==> src/rtl/gfx_mem_arbiter.sv <==
// rtl/gfx_mem_arbiter.sv - three-requester round-robin arbiter onto a single memory master bus
// One transaction in flight at a time; ack, error, timeout or owner abort all return to IDLE.
module gfx_mem_arbiter #(
    parameter int MDW     = 256,
    parameter int TIMEOUT = 1023
) (
    input  logic             clk_i,
    input  logic             rst_i,
    input  logic [2:0]       req_rd_i,
    input  logic [2:0]       req_wr_i,
    input  logic [95:0]      req_addr_i,
    input  logic [95:0]      req_sel_i,
    input  logic [3*MDW-1:0] req_dat_i,
    output logic [2:0]       req_ack_o,
    output logic [2:0]       req_err_o,
    output logic [MDW-1:0]   req_dat_o,
    output logic             m_cyc_o,
    output logic             m_stb_o,
    output logic             m_we_o,
    output logic [31:0]      m_adr_o,
    output logic [31:0]      m_sel_o,
    output logic [MDW-1:0]   m_dat_o,
    input  logic [MDW-1:0]   m_dat_i,
    input  logic             m_ack_i,
    input  logic             m_err_i,
    output logic [2:0]       grant_o,
    output logic             busy_o
);

    typedef enum logic {
        IDLE,
        BUSY
    } state_t;

    state_t           state_q, state_d;
    logic [2:0]       grant_q, grant_d;
    logic [1:0]       last_grant_q, last_grant_d;
    logic [15:0]      timer_q, timer_d;
    logic             m_we_q, m_we_d;
    logic [31:0]      m_adr_q, m_adr_d;
    logic [31:0]      m_sel_q, m_sel_d;
    logic [MDW-1:0]   m_dat_q, m_dat_d;

    logic [2:0]       req_any;
    logic [1:0]       pick;
    logic             is_busy;
    logic             owner_req;
    logic             timeout_hit;

    // Scan from the farthest offset back to the nearest so the first requester
    // after last_grant is the one left in pick.
    always_comb begin
        pick = 2'd0;
        for (int k = 2; k >= 0; k--) begin
            int idx;
            idx = (int'(last_grant_q) + 1 + k) % 3;
            if (req_any[idx]) begin
                pick = 2'(idx);
            end
        end
    end

    always_comb begin
        req_any     = req_rd_i | req_wr_i;
        is_busy     = (state_q == BUSY);
        owner_req   = |(req_any & grant_q);
        timeout_hit = (timer_q == 16'(TIMEOUT));

        state_d      = state_q;
        grant_d      = grant_q;
        last_grant_d = last_grant_q;
        timer_d      = timer_q;
        m_we_d       = m_we_q;
        m_adr_d      = m_adr_q;
        m_sel_d      = m_sel_q;
        m_dat_d      = m_dat_q;

        req_ack_o = (is_busy && m_ack_i) ? grant_q : 3'b000;
        // An owner that has already dropped its request is aborting, not failing.
        req_err_o = (is_busy && !m_ack_i && owner_req && (m_err_i || timeout_hit))
                    ? grant_q : 3'b000;

        case (state_q)
            IDLE: begin
                if (|req_any) begin
                    state_d      = BUSY;
                    grant_d      = 3'b001 << pick;
                    last_grant_d = pick;
                    timer_d      = 16'd0;
                    m_we_d       = req_wr_i[pick];
                    m_adr_d      = req_addr_i[32*pick +: 32];
                    m_sel_d      = req_sel_i[32*pick +: 32];
                    m_dat_d      = req_dat_i[MDW*pick +: MDW];
                end
            end
            BUSY: begin
                if (m_ack_i || m_err_i || timeout_hit || !owner_req) begin
                    state_d = IDLE;
                    grant_d = 3'b000;
                end else if (!timeout_hit) begin
                    timer_d = timer_q + 16'd1;
                end
            end
            default: begin
                state_d = IDLE;
                grant_d = 3'b000;
            end
        endcase
    end

    always_ff @(posedge clk_i or negedge rst_i) begin
        if (!rst_i) begin
            state_q      <= IDLE;
            grant_q      <= 3'b000;
            last_grant_q <= 2'd2;
            timer_q      <= 16'd0;
            m_we_q       <= 1'b0;
            m_adr_q      <= 32'd0;
            m_sel_q      <= 32'd0;
            m_dat_q      <= '0;
        end else begin
            state_q      <= state_d;
            grant_q      <= grant_d;
            last_grant_q <= last_grant_d;
            timer_q      <= timer_d;
            m_we_q       <= m_we_d;
            m_adr_q      <= m_adr_d;
            m_sel_q      <= m_sel_d;
            m_dat_q      <= m_dat_d;
        end
    end

    assign m_cyc_o   = is_busy;
    assign m_stb_o   = is_busy;
    assign busy_o    = is_busy;
    assign grant_o   = grant_q;
    assign m_we_o    = m_we_q;
    assign m_adr_o   = m_adr_q;
    assign m_sel_o   = m_sel_q;
    assign m_dat_o   = m_dat_q;
    assign req_dat_o = m_dat_i;

endmodule

==> config.mk <==
export PLATFORM = ihp-sg13g2
export DESIGN_NAME = gfx_mem_arbiter
export DESIGN_NICKNAME = d
export VERILOG_FILES = /design/src/rtl/gfx_mem_arbiter.sv
export SDC_FILE = /design/constraint.sdc
export NUM_CORES = 1
export LEC_CHECK = 0
export ABC_AREA = 1
export CORE_AREA = 22 22 597 600
export DETAILED_ROUTE_END_ITERATION = 16
export DIE_AREA = 0 0 619 622
export DONT_BUFFER_PORTS = 1
export GPL_TIMING_DRIVEN = 0
export PLACE_DENSITY = 0.31
export SLEW_MARGIN = 20
export SYNTH_ARGS = -nofsm -noshare
export SYNTH_HDL_FRONTEND = slang
export SYNTH_SLANG_ARGS = --single-unit
==> constraint.sdc <==
create_clock -name clk_i -period 1.5 [get_ports clk_i]
set_clock_uncertainty 0.1 [all_clocks]
set_input_delay 0.15 -clock clk_i [delete_from_list [all_inputs] [get_ports clk_i]]
set_output_delay 0.15 -clock clk_i [all_outputs]
set_load 0.01 [all_outputs]
==> results of run 1 <==
==> Yosys cell counts (all sizes together) <==
cell      n
nand3b    1
nand2    29
dfrbpq  343
a21oi   654
inv     672
nand3    10
nor2     29
nor2b   327
nand2b    4
nand4     1
nor3    336
o21ai   328
and3      1
a21o      3
buf     483
==> through the flow <==
stage                     instances  worst slack [ps]  hold slack [ps]  utilization [%]  power [mW]
after global routing           4624              -483            0.348             21.6        72.7
after floorplan                3221               128              147                -        34.1
after CTS                      4282              -474             -188             19.4        65.4
after detailed placement       3434             -2180              148             13.0        47.3
final                          4625              -319             64.2             21.6        68.5
after global placement         3221              -841              178             12.5        44.9
==> power breakdown <==
group / internal [mW] / switching [mW]
clock: 5.53 / 3.39
combinational: 17.8 / 18.5
sequential: 18.6 / 4.69
==> registers in the layout, summed over array words and instances (netlist names) <==
| name | count |
|---|---|
| busy_o | 1 |
| grant_o | 3 |
| last_grant_q | 2 |
| m_adr_o | 32 |
| m_dat_o | 256 |
| m_sel_o | 32 |
| m_we_o | 1 |
| timer_q | 16 |
==> path summary, 6_finish.rpt <==
| kind | from | to | slack [ps] |
|---|---|---|---|
| max in group asynchronous | rst_i | m_dat_o[14] | 40 |
| worst min-delay path | req_dat_i[356] | m_dat_o[100] | 60 |
| min in group asynchronous | rst_i | m_dat_o[69] | 150 |
| worst max-delay path | last_grant_q[0] | m_dat_o[237] | -320 |
| worst min register to register | timer_q[4] | timer_q[4] | 190 |
| worst max register to register | last_grant_q[0] | m_dat_o[237] | -320 |
==> cell families (layout without fill, tap and decap cells) <==
group | count (synthesis) | in the layout | synth area share (%)
buffers and inverters | 1155 | 2557 | 21.6
other | 0 | 2 | 0
AO/OA/AOI/OAI | 985 | 985 | 21.6
flip-flops | 343 | 343 | 40.6
AND/OR/NAND/NOR | 738 | 738 | 16.2
==> cell type report <==
class / count / area, sq um
fillers: 23000 / 259000
repair buffers: 1359 / 23900
multi-input cells: 1723 / 18300
flip-flops and latches: 343 / 16800
plain buffers: 468 / 6090
inverters: 672 / 3680
clock buffers: 57 / 2590
diodes: 2 / 10.9
clock inverters: 1 / 5.44
==> worst max-delay path: cells and delay by family (launching register included) <==
kind | cells | cell delay, ps
AO/OA/AOI/OAI | 4 | 350
flip-flops | 1 | 210
buffers and inverters | 8 | 720
AND/OR/NAND/NOR | 4 | 310
==> routing by layer <==
metal	part of all wire, %	wire length, microns
Metal2	45	132000
Metal3	50	146000
Metal4	2.8	8120
Metal5	1.7	4950
==> timing repair <==
| item | 4_1_cts | 5_1_grt |
|---|---|---|
| pin swaps | 115 | 64 |
| setup endpoints to repair | 475 | 628 |
| gates resized for setup | 846 | 346 |
| hold buffers | 714 | 240 |
| gates cloned | 1 | 0 |
| setup buffers | 82 | 55 |
| endpoints found under the hold margin | 327 | 240 |
==> key figures, run 1 <==
Outcome
  • Status: complete, but fails checks
  • Failing checks: setup timing

Synth
  • Mapped Cells: approximately 3200
  • Share of the synthesized area in the top cell type: 40.6%
  • Yosys warning total: 1
  • Netlist cell types: 27
  • Synth area leader: dfrbpq_1
  • Syn Area/Cell: 12.8 sq um
  • Synth area leaders: dfrbpq_1, a21oi_1, inv_1
  • Seq/Total Area, Yosys: 40.6%
  • Mapped cell area: 41400 sq um
  • Post-Synthesis Net Count: ~4400
  • Synth Register Bits: 343

Detailed routing
  • Wirelength, routed: ~290000 microns
  • Vias per cell: 6.19
  • DRT iter0 DRCs: 1633
  • Antenna viol nets, final: 0
  • Vias: between 20000 and 30000
  • DR pass1 iterations: 5
  • DRC Markers: 0
  • Routed length per instance: 63.0 microns

Placement
  • Port buffer count: 0
  • HPWL Detailed: approximately 240000 microns
  • Final GP Congestion: 0.675
  • DP Area: 43000 sq um

STA
  • Fmax: 550 MHz
  • Final Hold Viols: 0
  • Final setup viols: 339
  • Max-fanout violation count: 0
  • Slew Limit Fails: 0
  • RSZ-0062 raised after global routing: yes
  • Worst rel slew slack: 85.8%
  • PnR worst setup slack: -319 ps
  • Tightest Pin Transition: 356 ps
  • Setup tns final: -65530 ps
  • Tmin final: around 1800 ps
  • Final period util: 121%

GRT
  • Metal4 usage: less than 1%
  • Via count of the first global-routing pass: 28400
  • First-pass GRT wire length: 349000 microns
  • Antenna violations before repair: 53
  • All-Layer GR Usage: 9.00%
  • Largest net degree at the start of global routing: 167
  • Metal3 usage: 16.6%
  • Global routing's busiest layer: Metal2
  • Metal2 GRT Util: 18.6%
  • Total grt overflow: 0

Min path
  • Min-Delay Path Class: input pin to flop
  • WHS Path Cells: 4

Worst setup path
  • Worst endpoint required time: approximately 1600 ps
  • Arr. time, crit path: 1910 ps
  • Cell Chain, Critical Path: nand2_2, inv_2, nand2_2, a21oi_2, nand2_2, buf_8, buf_16, buf_16, buf_16, buf_2, buf_8, buf_1, o21ai_1, a21oi_1, nor3_2, a21oi_1
  • Maximum fanout along the worst path: 8
  • Crit path kind: flop to flop
  • Startpoint types: flop
  • R2R cell count: 16
  • Max stage delay on crit path: approximately 210 ps
  • Slowest stage cell on the critical path: dfrbpq_1
  • CP Capture Type: flop

Clock network
  • Clock Path Buffers: 3
  • Clk root buf: buf_16
  • Worst-Skew Late Latency: 330 ps
  • H-tree depth: 3
  • CTS Buf Count: 52
  • Reg clk slew, reported paths: about 30 ps
  • CTS tree: done
  • Clk sinks: ~340

Run
  • Max Cap Viol: 0

Floorplanning
  • Die footprint: between 300000 and 400000 sq um
  • Core area: 330000 sq um
  • Chip width: 619 microns
  • FP Rows: 152
  • Tapcell count: 0
  • I/O Pins: 1815
  • Die Height: 622 microns
  • Starting Density: 12.5%

Pwr
  • Worst vdd ir: 12100 uV
  • PwrDens: 961 nW/um^2
  • Lkg Pwr: 16900 nW

Final layout
  • Share of cells above drive strength 1: 23.0%
  • Commonest cells after routing, fill and taps aside: dlygate4sd3_1, inv_1, a21oi_1
  • Nets@finish: slightly below 6000
  • Area grow syn2layout: 72.4%
  • Most common cell after layout, fill and taps aside: dlygate4sd3_1
  • Final instance area: 71300 sq um
No activity file was read; power rests on OpenSTA's default activity.
==> run 2, diff against run 1 <==
--- a/config.mk
+++ b/config.mk
@@ -7,6 +7,7 @@
 export LEC_CHECK = 0
 export ABC_AREA = 1
 export CORE_AREA = 22 22 597 600
+export CTS_BUF_LIST = sg13g2_buf_2
 export DETAILED_ROUTE_END_ITERATION = 16
 export DIE_AREA = 0 0 619 622
 export DONT_BUFFER_PORTS = 1
==> key figures, run 2 (synthesis gave the netlist of run 1 again) <==
Detailed routing
  • Routed length per instance: 57.8 microns
  • DRT iter0 DRCs: 2831
  • Vias per cell: approximately 6.2
  • Antenna viol nets, final: 0
  • Vias: 34000
  • DRC Markers: 0
  • Wirelength, routed: 319000 microns
  • DR pass1 iterations: 5

GRT
  • Total grt overflow: 0
  • All-Layer GR Usage: a little under a tenth
  • Antenna violations before repair: 54
  • Via count of the first global-routing pass: approximately 29000
  • First-pass GRT wire length: 350000 microns
  • Largest net degree at the start of global routing: between 150 and 200

Placement
  • HPWL Detailed: 244000 microns
  • Port buffer count: 0
  • Place WS: -2180 ps
  • Final GP Congestion: 0.675
  • DP Area: approximately 43000 sq um

Min path
  • WHS Path Cells: 5
  • Min-Delay Path Class: input pin to flop
  • Worst Hold Path EP: m_adr_o[5]
  • Hold Startpoint: req_addr_i[37]

Worst setup path
  • Maximum fanout along the worst path: 8
  • Crit path kind: input pin to flop
  • FF-to-FF End: m_dat_o[125]
  • Startpoint of the worst register-to-register path: last_grant_q[1]
  • Arr. time, crit path: 2880 ps
  • CP Capture Type: flop
  • Startpoint types: input pin
  • R2R cell count: 16
  • Worst endpoint required time: 2070 ps
  • Flop2flop setup slack: -720 ps

STA
  • Final setup viols: 576
  • Final Hold Viols: 319
  • Fmax: 433 MHz
  • RSZ-0062 raised after global routing: yes
  • Max-fanout violation count: 3
  • Tmin final: 2310 ps
  • Worst rel slew slack: 79.8%
  • Hold Worst Slack: -194 ps
  • PnR worst setup slack: -810 ps
  • Tightest Pin Transition: 507 ps
  • Slew Limit Fails: 0
  • Final period util: 154%

Clock network
  • CTS Buf Count: between 100 and 150
  • Clock Path Buffers: 3
  • Worst-Skew Late Latency: 830 ps
  • H-tree depth: 4
  • Reg clk slew, reported paths: 50 ps
  • CTS tree: done
  • Clk sinks: 343
  • Clk root buf: buf_2

Pwr
  • Comb power frac: between 50% and 60%
  • Internal power: 43.2 mW
  • PwrDens: 828 nW/um^2
  • Worst vdd ir: 14100 uV
  • Sw frac: between 30% and 40%
  • P_sw: 28.5 mW
  • Power consumption: approximately 70 mW
  • Sequential power share: between 30 and 40%
  • Lkg Pwr: 16300 nW
  • Clock network fraction of design power: 6.9%

Run
  • Max Cap Viol: 0

Floorplanning
  • Starting Density: 12.5%
  • Core area: 330000 sq um
  • Tapcell count: 0
  • Die footprint: 385000 sq um
  • Die Height: 622 microns
  • Chip width: 619 microns
  • FP Rows: 152
  • I/O Pins: 1815

Outcome
  • Status: complete, but fails checks
  • Failing checks: hold timing, fanout limit, setup timing

Final layout
  • Share of cells above drive strength 1: between 30% and 40%
  • Max FFs per register: between 200 and 300
  • Final Util: 26.2%
  • Final instance area: 86600 sq um
  • Most common cell after layout, fill and taps aside: dlygate4sd3_1
  • Nets@finish: 6679
  • Commonest cells after routing, fill and taps aside: dlygate4sd3_1, inv_1, a21oi_1
  • Area grow syn2layout: 109%
[run 2: cell types whose count changed in the layout (fill, tap and decap cells not counted), sizes merged]
cell / previous run / this run
inv: 673 / 734
antennanp: 2 / 3
buf: 930 / 1053
dlygate4sd3: 954 / 1669
[run 2: worst max-delay path by stage]
stage / from / to / slack [ps] / depth (start not counted)
global route: timer_q[0] / req_err_o[0] / -1070 / 9
detailed placement: req_wr_i[0] / m_dat_o[104] / -2180 / 15
floorplan: timer_q[0] / timer_q[15] / 130 / 13
global placement: req_wr_i[0] / m_dat_o[20] / -840 / 10
finish: req_wr_i[0] / m_dat_o[60] / -810 / 16
CTS: timer_q[2] / req_err_o[0] / -760 / 8
[run 2: cell type report]
| cell class | instances | area (sq um) |
|---|---|---|
| fillers | 21900 | 244000 |
| repair buffers | 2141 | 38400 |
| multi-input cells | 1723 | 19600 |
| flip-flops and latches | 343 | 17400 |
| plain buffers | 452 | 5920 |
| inverters | 672 | 3710 |
| clock buffers | 129 | 1170 |
| clock inverters | 62 | 377 |
| diodes | 3 | 16.3 |
[run 2: what timing repair did]
action,in CTS,in global routing
hold buffers,747,922
setup endpoints to repair,579,838
resized for setup,845,1134
setup buffers,111,120
pin swaps,119,188
hold endpoints to repair,387,359
[run 2: power by group through the flow]
stage / logic (mW) / clock network (mW) / registers [mW]
after floorplan: 13.4 / 0 / 20.6
after global placement: 21.2 / 0 / 23.7
after detailed placement: 23.7 / 0 / 23.5
after CTS: 33.0 / 4.96 / 23.4
after global routing: 45.7 / 5.55 / 24.5
final: 42.7 / 4.93 / 24.1
[run 2: metrics by stage]
stage	TNS (ps)	std cells
after CTS	-163560	4479
after detailed placement	-687890	3434
final	-296820	5525
after global routing	-356270	5523
after global placement	-173810	3221
after floorplan	0	3221
[run 2: layer usage]
metal   routed length (microns)  vias to the layer above  track usage, %  part of all wire [%]
Metal5                     5410                        -           0.570                   1.7
Metal4                    20300                      224           0.221                   6.4
Metal3                   152000                     2355            16.7                    47
Metal2                   142000                    16600            18.8                    44
Metal1                        -                    14800               -                     -
[run 2: worst max-delay path, cell delays in order]
cell	delay (ps)
dlygate4sd3_1	410
nor2_1	190
nand2_1	120
nor2_1	70
dlygate4sd3_1	370
dlygate4sd3_1	380
nor2_1	40
buf_4	70
buf_8	70
inv_4	50
buf_4	130
buf_4	170
buf_2	150
buf_1	270
nor3_1	140
a21oi_1	80
==> run 3, diff against run 2 <==
--- a/config.mk
+++ b/config.mk
@@ -13,6 +13,7 @@
 export DONT_BUFFER_PORTS = 1
 export GPL_TIMING_DRIVEN = 0
 export PLACE_DENSITY = 0.31
+export REMOVE_ABC_BUFFERS = 1
 export SLEW_MARGIN = 20
 export SYNTH_ARGS = -nofsm -noshare
 export SYNTH_HDL_FRONTEND = slang
==> key figures, run 3 (synthesis gave the netlist of run 1 again) <==
Outcome
  • Status: complete, but fails checks
  • Failing checks: hold timing, fanout limit, setup timing

Worst setup path
  • Slowest stage cell on the critical path: dlygate4sd3_1
  • Crit path kind: input pin to flop
  • Flop2flop setup slack: -650 ps
  • Arr. time, crit path: roughly 3000 ps
  • Worst endpoint required time: 2050 ps
  • Cell Chain, Critical Path: dlygate4sd3_1, nor2_2, dlygate4sd3_1, nand2_1, nor2_1, dlygate4sd3_1, nor2_2, inv_4, buf_8, buf_4, buf_1, buf_1, buf_1, buf_2, nor3_2, a21oi_2
  • Startpoint types: input pin
  • Maximum fanout along the worst path: 8
  • CP Capture Type: flop
  • R2R cell count: 18
  • Max stage delay on crit path: approximately 430 ps
  • Startpoint of the worst register-to-register path: last_grant_q[1]
  • FF-to-FF End: m_dat_o[244]
  • Crit path buf inv count: 10
  • CP delay by family, top: buffers and inverters
  • Crit path depth: 16

GRT
  • All-Layer GR Usage: 10.6%
  • Total grt overflow: 0
  • Via count of the first global-routing pass: 26400
  • Largest net degree at the start of global routing: ~340
  • First-pass GRT wire length: 390000 microns
  • Antenna violations before repair: 48

Final layout
  • Number of fill cells: 22100
  • Most common cell after layout, fill and taps aside: dlygate4sd3_1
  • FF+latch area: 16800 sq um
  • Area grow syn2layout: 89.0%
  • Final Util: 23.7%
  • Area of the multi-input gates: 19000 sq um
  • Share of cells above drive strength 1: a little over a fifth
  • Final instance area: 78200 sq um
  • Nets@finish: 6149
  • Max FFs per register: 256
  • Final Non-Filler Cells: 4995
  • Commonest cells after routing, fill and taps aside: dlygate4sd3_1, inv_1, a21oi_1

Floorplanning
  • Die Height: roughly 620 microns
  • Starting Density: 12.5%
  • Core area: 330000 sq um
  • I/O Pins: 1815
  • FP Rows: 152
  • Chip width: 619 microns
  • Tapcell count: 0
  • Die footprint: 385000 sq um

Pwr
  • PwrDens: 814 nW/um^2
  • Worst vdd ir: 11300 uV
  • Lkg Pwr: 16700 nW
  • Power consumption: 63.6 mW

Clock network
  • Clock Path Buffers: 3
  • Clk sinks: roughly 340
  • Clk root buf: buf_2
  • CTS Buf Count: approximately 120
  • Reg clk slew, reported paths: 60 ps
  • H-tree depth: 4
  • Worst-Skew Late Latency: 780 ps
  • CTS tree: done

Detailed routing
  • Wirelength, routed: 371000 microns
  • WL Metal3: ~170000 microns
  • Routed length per instance: around 74 microns
  • Vias: between 30000 and 40000
  • DRC Markers: 0
  • DR pass1 iterations: 7
  • DRT iter0 DRCs: 3158
  • Max Used Layer: Metal5
  • Vias per cell: 6.64
  • Antenna viol nets, final: 0
  • Metal2 WL: ~120000 microns
  • Metal4 WL: 26600 microns

STA
  • Final setup viols: 426
  • Final Hold Viols: 324
  • Hold Worst Slack: -184 ps
  • PnR worst setup slack: -870 ps
  • Tightest Pin Transition: 997 ps
  • RSZ-0062 raised after global routing: yes
  • Max-fanout violation count: 7
  • Slew Limit Fails: 0
  • Final period util: 158%
  • Worst rel slew slack: 60.2%
  • Tmin final: between 2000 and 2500 ps
  • Fmax: 422 MHz

Min path
  • Min-Delay Path Class: input pin to flop
  • WHS Path Cells: 4
  • Hold Startpoint: req_dat_i[617]
  • Worst Hold Path EP: m_dat_o[105]

Run
  • Max Cap Viol: 0

Placement
  • Placed insts: 3095
  • Port buffer count: 0
  • Final GP Congestion: 0.732
  • HPWL Detailed: 279000 microns
  • DP Area: 38700 sq um
## run 3: cell types whose count changed in the layout (fill, tap and decap cells not counted), sizes merged
cell	delta
dlygate4sd3	-178
antennanp	+2
inv	-3
buf	-351
## run 3: final cells by class
cell class | instances | share of cell area, %
multi-input combinational | 1723 | 24.3
clock buffer | 129 | 1.50
antenna | 5 | 0.0348
sequential | 343 | 21.5
timing repair buffer | 2064 | 47.5
clock inverter | 59 | 0.457
inverter | 672 | 4.71
## run 3: layer usage
metal,up-vias,GRT usage (%)
Metal1,13700,-
Metal2,15900,15.6
Metal3,2753,18.7
Metal4,786,0.990
Metal5,-,6.25
## run 3: repair_timing
action                                  4_1_cts  5_1_grt
cloned                                        0        0
hold buffers                                680      832
setup buffers                               108      131
endpoints found under the setup margin      486      749
hold endpoints to repair                    445      418
gates resized for setup                     820      628
pin swaps                                    80      149
## run 3: metrics by stage
step,setup TNS (ps),setup slack (ps)
global route,-311920,-936
global placement,-,-97100
finish,-215680,-870
detailed placement,-736410,-2800
CTS,-146160,-771
floorplan,-,-46640
## run 3: worst register-to-register path, delay by kind of cell, from the launching register on
kind                   cells  stage delay, ps
buffers and inverters     11            1190
AOI/OAI and AO/OA          4             240
and+or+nand+nor            3             300
DFF                        1             210
## run 3: power by group
part           internal, mW  switching [mW]
sequential             18.5            4.61
clock                  1.82            3.13
combinational          18.2            17.4
total                  38.5            25.1
## run 3: how the worst max path moves through the flow
| stage | from | endpoint | slack (ps) |
|---|---|---|---|
| floorplan | last_grant_q[0] | m_adr_o[0] | -46640 |
| global placement | last_grant_q[0] | m_dat_o[161] | -97100 |
| detailed placement | last_grant_q[0] | m_dat_o[199] | -2800 |
| CTS | timer_q[0] | req_err_o[1] | -770 |
| global route | timer_q[2] | req_err_o[2] | -940 |
| finish | req_wr_i[1] | m_sel_o[9] | -870 |
